===== src/rtl/fifo1_rr_enq_arbiter.sv =====
// Round-robin (optionally burst-locked) arbiter sharing the enq port of a single-entry FIFO.
// The winning request is captured in a one-entry stage and forwarded as {source id, data}.
`timescale 1ns/1ps
module fifo1_rr_enq_arbiter #(
    parameter int unsigned NREQ  = 4,
    parameter int unsigned DW    = 32,
    parameter int unsigned IDW   = 2,
    parameter int unsigned BURST = 1
) (
    input  logic                  CLK,
    input  logic                  nRST,
    input  logic [NREQ-1:0]       req_ena,
    input  logic [NREQ*DW-1:0]    req_v,
    output logic [NREQ-1:0]       req_rdy,
    output logic                  fifo_enq_ena,
    output logic [IDW+DW-1:0]     fifo_enq_v,
    input  logic                  fifo_enq_rdy,
    output logic                  busy
);

    localparam int unsigned PW = (NREQ > 1) ? $clog2(NREQ) : 1;
    localparam int unsigned CW = (BURST > 1) ? $clog2(BURST) : 1;

    logic               r_stage_valid;
    logic [IDW-1:0]     r_stage_id;
    logic [DW-1:0]      r_stage_data;
    logic [PW-1:0]      r_ptr;
    logic [CW-1:0]      r_cnt;

    logic               w_drain;
    logic               w_can_accept;
    logic               w_any;
    logic               w_accept;
    logic [PW-1:0]      w_win;
    logic [DW-1:0]      w_win_data;
    logic [CW:0]        w_cnt_new;
    logic [PW-1:0]      w_ptr_nxt;
    logic [CW-1:0]      w_cnt_nxt;

    // (a + b) mod NREQ for a < NREQ and b <= NREQ, without a divider
    function automatic logic [PW-1:0] f_wrap_add(input logic [PW-1:0] a, input int unsigned b);
        int unsigned s;
        s = 32'(a) + b;
        if (s >= NREQ) begin
            s = s - NREQ;
        end
        return PW'(s);
    endfunction

    // Scan from the priority owner upward, first active request wins
    always_comb begin
        w_any = 1'b0;
        w_win = '0;
        for (int unsigned k = 0; k < NREQ; k++) begin
            if (!w_any && req_ena[f_wrap_add(r_ptr, k)]) begin
                w_any = 1'b1;
                w_win = f_wrap_add(r_ptr, k);
            end
        end
    end

    always_comb begin
        w_win_data = '0;
        for (int i = 0; i < NREQ; i++) begin
            if (w_win == PW'(i)) begin
                w_win_data = req_v[i*DW +: DW];
            end
        end
    end

    assign w_drain      = r_stage_valid & fifo_enq_rdy;
    assign w_can_accept = !r_stage_valid | w_drain;
    assign w_accept     = w_any & w_can_accept;

    // Burst bookkeeping: owner keeps priority until it has taken BURST words in a row
    always_comb begin
        w_cnt_new = (w_win == r_ptr) ? ((CW+1)'(r_cnt) + (CW+1)'(1)) : (CW+1)'(1);
        w_ptr_nxt = w_win;
        w_cnt_nxt = CW'(w_cnt_new);
        if (w_cnt_new == (CW+1)'(BURST)) begin
            w_ptr_nxt = f_wrap_add(w_win, 1);
            w_cnt_nxt = '0;
        end
    end

    always_ff @(posedge CLK) begin
        if (!nRST) begin
            r_stage_valid <= 1'b0;
            r_stage_id    <= '0;
            r_stage_data  <= '0;
            r_ptr         <= '0;
            r_cnt         <= '0;
        end else if (w_accept) begin
            r_stage_valid <= 1'b1;
            r_stage_id    <= IDW'(w_win);
            r_stage_data  <= w_win_data;
            r_ptr         <= w_ptr_nxt;
            r_cnt         <= w_cnt_nxt;
        end else if (w_drain) begin
            r_stage_valid <= 1'b0;
        end
    end

    // Handshakes are masked while reset is held so nothing moves in the reset cycle
    assign req_rdy      = (nRST && w_accept) ? (NREQ'(1) << w_win) : '0;
    assign fifo_enq_ena = nRST & w_drain;
    assign busy         = nRST & r_stage_valid;
    assign fifo_enq_v   = {r_stage_id, r_stage_data};

endmodule

===== config.mk =====
export PLATFORM = asap7
export DESIGN_NAME = fifo1_rr_enq_arbiter
export DESIGN_NICKNAME = d
export VERILOG_FILES = /design/src/rtl/fifo1_rr_enq_arbiter.sv
export SDC_FILE = /design/constraint.sdc
export NUM_CORES = 1
export LEC_CHECK = 0
export BUFFER_PORTS_ARGS = -buffer_cell BUFx2_ASAP7_75t_R
export CAP_MARGIN = 25
export CORE_UTILIZATION = 43
export CORNER = TC
export DETAILED_ROUTE_END_ITERATION = 8
export GPL_ROUTABILITY_DRIVEN = 0
export HOLD_SLACK_MARGIN = 8.0
export MAX_ROUTING_LAYER = M5
export PLACE_DENSITY = 0.85
export SKIP_CTS_REPAIR_TIMING = 1
export SYNTH_ARGS = -nofsm -noshare
export SYNTH_HDL_FRONTEND = slang
export SYNTH_SLANG_ARGS = --single-unit
export TNS_END_PERCENT = 50

===== constraint.sdc =====
# times in ps, capacitances in fF
create_clock -name CLK -period 265 [get_ports CLK]
set_input_delay 26.5 -clock CLK [delete_from_list [all_inputs] [get_ports CLK]]
set_output_delay 26.5 -clock CLK [all_outputs]
set_load 5 [all_outputs]

# Word level (Yosys, flattened, before mapping)
# Index checks and enable logic that the tools add are counted.
# classes
n_addsub	10
n_lt_le_gt_ge	9
eq_ne	5
n_shift	1
n_mux	31
bitwise_logic	5
n_reduce_logical	10
# ops
cell	count
32-bit two-way mux	4
2-bit two-way mux	11
3-bit >= comparator (second input constant)	4
2-bit by 3-bit less-than comparator with 1-bit output (second input constant)	4
1-bit two-way mux	11
2-bit by 1-bit subtractor with 2-bit output (second input constant)	5
1-bit binary-select mux with 2-bit select	4
2-bit by 1-bit adder with 3-bit output (second input constant)	2
2-bit by 2-bit adder with 3-bit output (second input constant)	2
1-bit bitwise AND	4
2-bit by 1-bit equality test with 1-bit output (second input constant)	2
2-bit equality test (second input constant)	2
1-bit logical AND	4
1-bit zero test	4
4-bit two-way mux	1
1-bit by 2-bit << shifter with 4-bit output (first input constant)	1
2-bit by 3-bit >= comparator with 1-bit output (second input constant)	1
1-bit by 1-bit adder with 2-bit output (second input constant)	1
2-bit equality test	1
2-bit zero test	1
2-bit nonzero test	1
1-bit OR	1
# word_totals
register_bits	38

# Longest topological paths before layout
# Gate-level depths: netlist of run 1.
# depth
depth_word	19
mapped_depth	8
mapped_depth_nobuf	5

# Worst setup path before layout of run 1
# No wires, ideal clock.
# synth_path
path_kind	reg2reg
startpoint	register r_ptr[1]
endpoint	register r_stage_data[14]
arrival_ps	251.2
t_required_ps	245.3
path_slack_ps	-5.9
path_stages_with_launch	8
synth_period_minus_slack_ps	270.9
path_cell_list	DFFHQNx1 BUFx6f OA211x2 BUFx6f OAI21x1 BUFx6f AND3x1 OA31x2
# synth_between
elab_chain_cells	19
elab_cells_between_ends	46
classes_between	7 x add/sub; 4 x order compare; 3 x eq/ne; 24 x mux; 1 x bitwise; 7 x reduce/logical
# synth_lines
element	line	text
from (decl)	27	logic [PW-1:0] r_ptr;
from (signal assigned)	97	r_ptr <= w_ptr_nxt;
branches (longest 19 deep; another with 2-bit by 1-bit adder with 3-bit output)	-	
to (signal assigned)	96	r_stage_data <= w_win_data;
to (decl)	26	logic [DW-1:0] r_stage_data;
# Parallel ways; which one is timed is not known. The select of a mux whose other input is x is not followed.
# A chain may end at the register's enable or synchronous reset.

# Worst setup path after layout of run 1
# layout_path
startpoint	register r_ptr[1]
endpoint	output port req_rdy[2]
# layout_between
elab_chain_cells	17
elab_cells_between_ends	41
classes_between	7 x add/sub; 4 x order compare; 1 x shift; 21 x mux; 1 x bitwise; 7 x reduce/logical
# layout_lines
element	line	text
branches (longest 16 deep; another with 2-bit by 1-bit adder with 3-bit output)	-	
4-bit two-way mux *	105	assign req_rdy = (nRST && w_accept) ? (NREQ'(1) << w_win) : '0;
to (decl)	14	output logic [NREQ-1:0] req_rdy,
# Mark *: on every way between the ends. The select of a mux whose other input is x is not followed.

==> metrics.cfg, run 1 <==
[critical_path]
crit_path_max_fanout=5
crit_required_ps=239
startpoint_type=flop
r2r_end=r_stage_data[3]
path_common_cell=BUFx3
worstPathCellList=BUFx3, INVx2, AO21x1, AO221x2, AND4x1, BUFx3
critPathArrivalTime_ps=296
critPathTopFamily=flip-flops
slowest_delay_ps=78
slowest_stage=DFFHQNx2
critPathCaptureType=output port
cp_num_buf_inv=3
worst-r2r-cell-count=7
r2r_slack_ps=-24
worst-setup-path-type=reg2out
regToRegStartpoint=r_ptr[1]

[yosys]
seq_area_frac_synth_pct=25.1
syn_inst=338
ys_top_cells_by_area=DFFHQNx1 25%, OA31x2 16%, AND3x1 14%, AO221x1 11%, OA21x2 9.5%
yosysTopAreaCell=DFFHQNx1
synth_seq_cells=37
yosys_warnings=1
ys_types=23
syn-num-nets=473
synth_top_area_share_pct=25.1
syn_avg_cell_area_um2=0.127
yosysMostFrequentCell=AND3x1
async_reset_ff_share_pct=0
synthTopCellsByCount=69 x AND3x1, 40 x OA21x2, 39 x INVx1, 37 x DFFHQNx1, 33 x AO221x1
syn_area_um2=43.0
ys.flop_type=DFFHQNx1

[worst_hold_path]
holdPathEnd=r_stage_data[25]
min_from=req_v[25]
hold_class=in2reg
min_path_cells=3

[sta]
worst_pin_slew_ps=120
skew_ps=6.05
tns_ps=-755
slew_headroom_pct=62.4
slew_viol_final=0
setup_ws_ps=-57.8
rsz0062_at_grt=true
period_needed_ps=323
hold_viol=0
max_clock_freq_ghz=3.10
setup_viol=36
whs_ps=12.3
post-route-period-util_pct=122

[grt]
grt_overflow=0
grt_max_degree=29
first_global_vias=4218
grt_pass1_wl_um=2040
grt_usage_pct=14.2

[placed_design]
hpwlAfterDp_um=1070
place_ws_ps=-16.0
port_buffers=174
placed_cell_area_um2=57.8

[status]
outcome=finished, violations left
violations=negative setup slack

[final_layout]
num_antenna_cells=0
nNetsFinal=727
final_area_um2=65.0
area_growth_pct=50.9
fillers=455
multi_input_area_um2=27.4
seq_area_um2=10.8
drive_gt1_share_pct=66.9

[cts]
cts_buffers=5
cts_tree=done
clk_latency_ps=56
htree_levels=2
clockRootBuffer=BUFx2
clkTransAtPathRegs_ps=38
cts_sinks=37
cts_max_path_buffers=2

[detailed_routing]
vias=4678
routedWlPerCell_um=2.17
drc=0
wl_m2_um=444
routed_wl_um=1440
wl_m4_um=150
wl_m3_um=696
viasPerCell=7.03
first_iter_violations=191
drtAntennaViolNets=0
firstDrtPassIters=6

[floorplan]
die_w_um=12.0
start_util_pct=44.6
core_um2=96.6
std_cell_rows=36
die_h_um=12.0
io-pin-count=175
die_area_um2=144

[power]
peakVddDrop_v=0.00434
leakage_uw=0.0543
power_density_nw_per_um2=10000
power_uw=650

[flow_run]
drv_cap=0

==> metal layers <==
layer	GRT usage (%)	part of all wire, %
M7	-	0
M6	-	0
M5	7.35	10
M4	2.55	10
M3	22.1	48
M2	21.6	31
==> kinds of logic (layout without fill, tap and decap cells) <==
group / count (synthesis) / count (layout) / synth area share (%)
AOI/OAI and AO/OA: 139 / 139 / 46.2
buffers and inverters: 77 / 332 / 11.4
DFF: 37 / 37 / 25.1
and+or+nand+nor: 85 / 85 / 17.3
==> power breakdown <==
part,internal [uW],switching [uW]
Clock,54.3,57.6
Combinational,172,166
Sequential,193,7.13
==> cell usage in the layout, fill, tap and decap left out <==
master / Yosys / layout
BUFx6f: 5 / 11
OR4x1: 1 / 1
NAND2x1: 1 / 1
AND2x2: 9 / 9
DFFHQNx2: 0 / 1
AO211x2: 1 / 1
AO22x2: 0 / 1
AO33x2: 1 / 1
INVx1: 39 / 39
OA211x2: 18 / 18
OA31x2: 32 / 32
AOI221x1: 1 / 1
BUFx2: 26 / 241
BUFx10: 0 / 2
INVx2: 1 / 1
AO221x1: 33 / 32
DFFHQNx1: 37 / 36
AO21x1: 8 / 8
AND4x1: 1 / 1
AO221x2: 0 / 1
INVx4: 1 / 1
OA21x2: 40 / 40
BUFx4f: 0 / 1
NOR2x1: 4 / 4
OAI21x1: 4 / 4
BUFx3: 5 / 36
AND3x1: 69 / 69
==> registers in the layout, indices dropped and copies added, names as in the netlist <==
name           count
r_stage_data      32
r_stage_valid      1
r_stage_id         2
r_ptr              2
==> through the flow <==
| step | utilization, % | instances |
|---|---|---|
| 2_1_floorplan | - | 338 |
| 6_report | 67.3 | 665 |
| 3_5_place_dp | 59.9 | 577 |
| 3_3_place_gp | 59.9 | 577 |
| 4_1_cts | 60.7 | 585 |
| 5_1_grt | 67.3 | 665 |
==> worst max path at each step <==
stage	start	to	slack (ps)	depth (start not counted)
2_1_floorplan	r_ptr[1]	r_stage_data[14]	-5	7
3_3_place_gp	r_ptr[1]	r_stage_data[3]	-10	6
3_5_place_dp	r_ptr[1]	r_stage_data[3]	-16	6
4_1_cts	r_ptr[1]	req_rdy[0]	-83	7
5_1_grt	r_ptr[1]	req_rdy[2]	-66	6
6_report	r_ptr[1]	req_rdy[2]	-58	6
==> cell type report <==
class / count / area share (%)
clock buffer: 8 / 1.30
tap: 72 / 3.23
timing repair buffer: 283 / 33.9
sequential: 37 / 16.6
inverter: 41 / 2.85
multi-input combinational: 224 / 42.1
==> worst min-delay path, stage by stage <==
cell and delay, ps:
BUFx2 15, AO221x1 23, OA31x2 24
Note: power is estimated with default switching activity, not from simulation.
==> run 2, diff against run 1 <==
TNS_END_PERCENT = unset   (was 50)
==> run 2 against run 1 <==
Against the previous run:
- the flow still finishes with violations (negative setup slack)
- clock power shrank 4%
- sequential share of layout area decreased by 0.39 points
- wire length grew 5.3%
- utilization grew 1.5 points
- critical path depth unchanged
- worst setup slack got worse by 3.8 ps
- total power up 3.2%
- worst hold slack improved by 0.73 ps
- flip-flop and latch count stayed put
- largest cell class unchanged
==> metrics.cfg, run 2 (same netlist as run 1, synthesis figures left out) <==
[critical_path]
worst-setup-path-type=reg2out
crit_required_ps=239  ; about the same
worst-r2r-cell-count=8  ; +1
crit_path_max_fanout=8  ; +3
regToRegStartpoint=r_ptr[1]
critPathArrivalTime_ps=300  ; +4 ps
startpoint_type=flop
critPathCaptureType=output port
r2r_end=r_stage_data[21]
r2r_slack_ps=-26  ; -2 ps

[grt]
grt_max_degree=38  ; +31%
grt_usage_pct=14.4  ; +0.17 points
grt_busiest_layer=M2
use_m3_pct=21.9  ; -0.15 points
grt_overflow=0  ; unchanged
first_global_vias=4148  ; -1.7%
grt_pass1_wl_um=2060  ; +1.1%
m2_usage_pct=22.9  ; +1.3 points
grtUsagem4_pct=2.58  ; +0.027 points

[placed_design]
placed_cell_area_um2=57.5  ; -0.55%
hpwlAfterDp_um=1050  ; -2.1%
port_buffers=174  ; unchanged

[sta]
slew_viol_final=0  ; unchanged
worst_pin_slew_ps=116  ; -4.78 ps
post-route-period-util_pct=123  ; +1.4 points
skew_ps=5.18  ; -0.874 ps
max_clock_freq_ghz=3.06  ; -1.2%
rsz0062_at_grt=true
hold_viol=0  ; unchanged
period_needed_ps=327  ; +3.76 ps
setup_ws_ps=-61.6  ; -3.76 ps
setup_viol=37  ; +2.8%
slew_headroom_pct=63.9  ; +1.5 points

[detailed_routing]
vias=4692  ; +0.30%
viasPerCell=7.03  ; about the same
drc=0  ; unchanged
drtAntennaViolNets=0  ; unchanged
firstDrtPassIters=4  ; -2
routed_wl_um=1520  ; +5.3%
first_iter_violations=128  ; -33%
routedWlPerCell_um=2.28  ; +5.0%

[power]
seqPwrFrac_pct=29.8  ; -1.0 points
p_comb_share_pct=54.1  ; +2.2 points
switching_share_pct=35.6  ; +0.12 points
peakVddDrop_v=0.00406  ; -6.5%
clkPwrFrac_pct=16.0  ; -1.2 points
power_uw=670  ; +3.2%
leakage_uw=0.0567  ; +4.4%
power_density_nw_per_um2=10100  ; +0.90%
power.net_switching_uw=239  ; +3.5%
internal_power_uw=432  ; +3.0%

[final_layout]
regMostFlops=r_stage_data
drive_gt1_share_pct=66.7  ; -0.23 points
final_area_um2=66.4  ; +2.3%
final_cell_mix=240 x BUFx2, 69 x AND3x1, 40 x OA21x2, 39 x INVx1, 37 x DFFHQNx1
area_growth_pct=54.4
multi_input_area_um2=27.4  ; +0.11%
num_antenna_cells=0  ; unchanged
nNetsFinal=729  ; +0.28%
reg_top3=r_stage_data: 32 flops, r_ptr: 2 flops, r_stage_id: 2 flops
seq_area_um2=10.8  ; -0.14%
layout_commonest_cell=BUFx2
largest_reg_flops=32  ; unchanged
fillers=478  ; +5.1%

[worst_hold_path]
hold_class=in2reg
holdPathEnd=r_stage_data[25]
min_path_cells=3  ; unchanged
min_from=req_v[25]

[floorplan]
die_w_um=12.0  ; unchanged
start_util_pct=44.6  ; unchanged
std_cell_rows=36  ; unchanged
die_area_um2=144  ; unchanged
core_um2=96.6  ; unchanged
io-pin-count=175  ; unchanged
die_h_um=12.0  ; unchanged

[cts]
cts_tree=done
clk_latency_ps=55  ; about the same
clockRootBuffer=BUFx2
htree_levels=2  ; unchanged
cts_buffers=5  ; unchanged
cts_sinks=37  ; unchanged
cts_max_path_buffers=2  ; unchanged
clkTransAtPathRegs_ps=37  ; about the same

[flow_run]
drv_cap=0  ; unchanged

[status]
outcome=finished, violations left
violations=negative setup slack

[run 2: changes by cell type in the layout (fill, tap and decap cells not counted), sizes merged]
cell	change
BUF	+2
[run 2: worst max-delay path, stage by stage (launching register included)]
cell and delay, ps:
DFFHQNx1 76, AND2x2 28, AO21x1 19, AO221x1 39, BUFx6f 25, AND4x1 31
BUFx3 25
[run 2: power by group through the flow]
stage               registers, uW  logic (uW)  clock network [uW]
finish                        200         363                 108
global route                  201         375                 112
CTS                           200         304                 108
detailed placement            207         303                   0
global placement              207         300                   0
floorplan                     206         222                   0
[run 2: cell type report]
class | count | share of cell area (%)
Clock buffer | 8 | 1.21
Timing Repair Buffer | 285 | 35.4
Tap cell | 72 | 3.16
Sequential cell | 37 | 16.2
Inverter | 41 | 2.79
Multi-Input combinational cell | 224 | 41.2
[run 2: metal layers]
metal,wire (um),up-vias
M7,0,-
M3,721,421
M6,0,0
M1,-,1783
M4,167,146
M2,478,2342
M5,151,0
[run 2: worst max path at each step]
stage | cells after the start | endpoint | start
floorplan | 7 | r_stage_data[14] | r_ptr[1]
global placement | 7 | req_rdy[0] | r_ptr[1]
detailed placement | 7 | req_rdy[0] | r_ptr[1]
CTS | 7 | req_rdy[0] | r_ptr[1]
global route | 7 | req_rdy[0] | r_ptr[1]
finish | 6 | req_rdy[2] | r_ptr[1]
[run 2: stage by stage]
step           instances  TNS [ps]  setup slack (ps)  hold WS [ps]  utilization (%)
6_report             667      -888             -61.6          13.1             68.8
5_1_grt              667     -1109             -69.5          10.8             68.8
4_1_cts              582      -366             -75.6          1.18             60.4
3_5_place_dp         574     -63.6             -8.07          68.5             59.5
3_3_place_gp         574     -6.07             -3.49          66.7             59.5
2_1_floorplan        338     -96.4             -5.48          43.5                -
==> run 3, diff against run 2 <==
SKIP_LAST_GASP = 1   (was unset)
==> run 3 against run 2 <==
Against the previous run:
- the run still ends with negative setup slack unresolved
- clock skew down 0.51 ps
- worst setup slack got worse by 0.61 ps
- via count increased by 0.85%
- worst hold slack gained 0.75 ps
- final cell count is the same
- global-route usage did not move
- total power hardly changed
- critical path type unchanged
==> metrics.cfg, run 3 (same netlist as run 1, synthesis figures left out) <==
[final_layout]
final_cell_mix=240 x BUFx2, 69 x AND3x1, 40 x OA21x2, 39 x INVx1, 37 x DFFHQNx1
drive_gt1_share_pct=66.7  ; unchanged
layout_commonest_cell=BUFx2
nNetsFinal=729  ; unchanged
regMostFlops=r_stage_data
num_antenna_cells=0  ; unchanged
largest_reg_flops=32  ; unchanged
area_growth_pct=54.4  ; unchanged
reg_top3=r_stage_data: 32 flops, r_ptr: 2 flops, r_stage_id: 2 flops

[detailed_routing]
drtAntennaViolNets=0  ; unchanged
drc=0  ; unchanged
viasPerCell=7.09  ; +0.85%
vias=4732  ; +0.85%
first_iter_violations=126  ; -1.6%
firstDrtPassIters=4  ; unchanged
routed_wl_um=1520  ; about the same
routedWlPerCell_um=2.28  ; about the same

[floorplan]
io-pin-count=175  ; unchanged
std_cell_rows=36  ; unchanged
start_util_pct=44.6  ; unchanged
die_area_um2=144  ; unchanged
core_um2=96.6  ; unchanged
die_w_um=12.0  ; unchanged
die_h_um=12.0  ; unchanged

[sta]
setup_viol=37  ; unchanged
post-route-period-util_pct=123  ; +0.23 points
period_needed_ps=327  ; +0.608 ps
slew_viol_final=0  ; unchanged
setup_ws_ps=-62.2  ; -0.608 ps
rsz0062_at_grt=true
worst_pin_slew_ps=114  ; -1.29 ps
skew_ps=4.67  ; -0.506 ps
tns_ps=-875  ; +12.9 ps
hold_viol=0  ; unchanged
slew_headroom_pct=64.3  ; +0.40 points
max_clock_freq_ghz=3.06  ; -0.19%

[cts]
cts_sinks=37  ; unchanged
clkTransAtPathRegs_ps=37  ; about the same
cts_buffers=5  ; unchanged
cts_tree=done
clk_latency_ps=55  ; about the same
cts_max_path_buffers=2  ; unchanged
htree_levels=2  ; unchanged
clockRootBuffer=BUFx2

[status]
violations=negative setup slack
outcome=finished, violations left

[critical_path]
worstPathCellList=AND2x2, AO21x1, AO221x1, BUFx6f, AND4x1, BUFx3
worst-r2r-cell-count=7  ; -1
r2r_end=r_stage_data[9]
regToRegStartpoint=r_ptr[1]
r2r_slack_ps=-26  ; about the same
slowest_stage=DFFHQNx1
crit_path_max_fanout=8  ; unchanged
worst-setup-path-type=reg2out
critPathCaptureType=output port
critPathArrivalTime_ps=301  ; about the same
startpoint_type=flop
slowest_delay_ps=76  ; about the same
crit_required_ps=239  ; about the same

[placed_design]
place_ws_ps=-8.07  ; unchanged
hpwlAfterDp_um=1050  ; unchanged
port_buffers=174  ; unchanged

[power]
leakage_uw=0.0567  ; about the same
peakVddDrop_v=0.00406  ; +0.12%
power_density_nw_per_um2=10100  ; about the same

[worst_hold_path]
hold_class=in2reg
holdPathEnd=r_stage_data[10]
min_from=req_v[10]
min_path_cells=3  ; unchanged

[grt]
grt_overflow=0  ; unchanged
grt_usage_pct=14.4  ; unchanged
first_global_vias=4148  ; unchanged
grt_pass1_wl_um=2060  ; unchanged
grt_max_degree=38  ; unchanged

[flow_run]
drv_cap=0  ; unchanged

==> run 3: cell counts in the layout (fill, tap and decap cells not counted) <==
Identical to the previous run, type by type.
==> run 3: cell type report <==
type	count	area, um^2
Clock buffer	8	0.802
Fill cell	478	30.1
Inverter	41	1.85
Multi-Input combinational cell	224	27.4
Sequential cell	37	10.8
Tap cell	72	2.10
Timing Repair Buffer	285	23.5
==> run 3: critical path: cells and delay by family, from the launching register on <==
family | cells | cell delay [ps]
buffers and inverters | 2 | 49
and+or+nand+nor | 2 | 60
AOI/OAI and AO/OA | 2 | 58
DFF | 1 | 76
==> run 3: how the worst max path moves through the flow <==
stage                       endpoint      from
global placement          req_rdy[0]  r_ptr[1]
global route              req_rdy[0]  r_ptr[1]
floorplan           r_stage_data[14]  r_ptr[1]
CTS                       req_rdy[0]  r_ptr[1]
finish                    req_rdy[2]  r_ptr[1]
detailed placement        req_rdy[0]  r_ptr[1]
==> run 3: power breakdown <==
group	internal, uW	switching [uW]	leakage, uW
combinational	190	173	0.0473
clock	48.5	58.7	0.000921
sequential	193	6.99	0.00841
==> run 3: layer usage <==
layer / GRT usage (%) / vias to the layer above / wire length [um]
M7: - / - / 0
M1: - / 1783 / -
M3: 21.9 / 404 / 726
M4: 2.58 / 144 / 158
M5: 6.82 / 0 / 147
M2: 22.9 / 2401 / 486
M6: - / 0 / 0
==> run 3: stage by stage <==
stage | power (uW) | std cells | hold slack, ps | util (%) | instance area, um^2
after floorplan | 428 | 338 | 43.5 | - | 43.2
after global placement | 508 | 574 | 66.7 | 59.5 | 57.5
after detailed placement | 510 | 574 | 68.5 | 59.5 | 57.5
after CTS | 612 | 582 | 1.18 | 60.4 | 58.3
after global routing | 688 | 667 | 10.8 | 68.8 | 66.4
final | 670 | 667 | 13.8 | 68.8 | 66.4
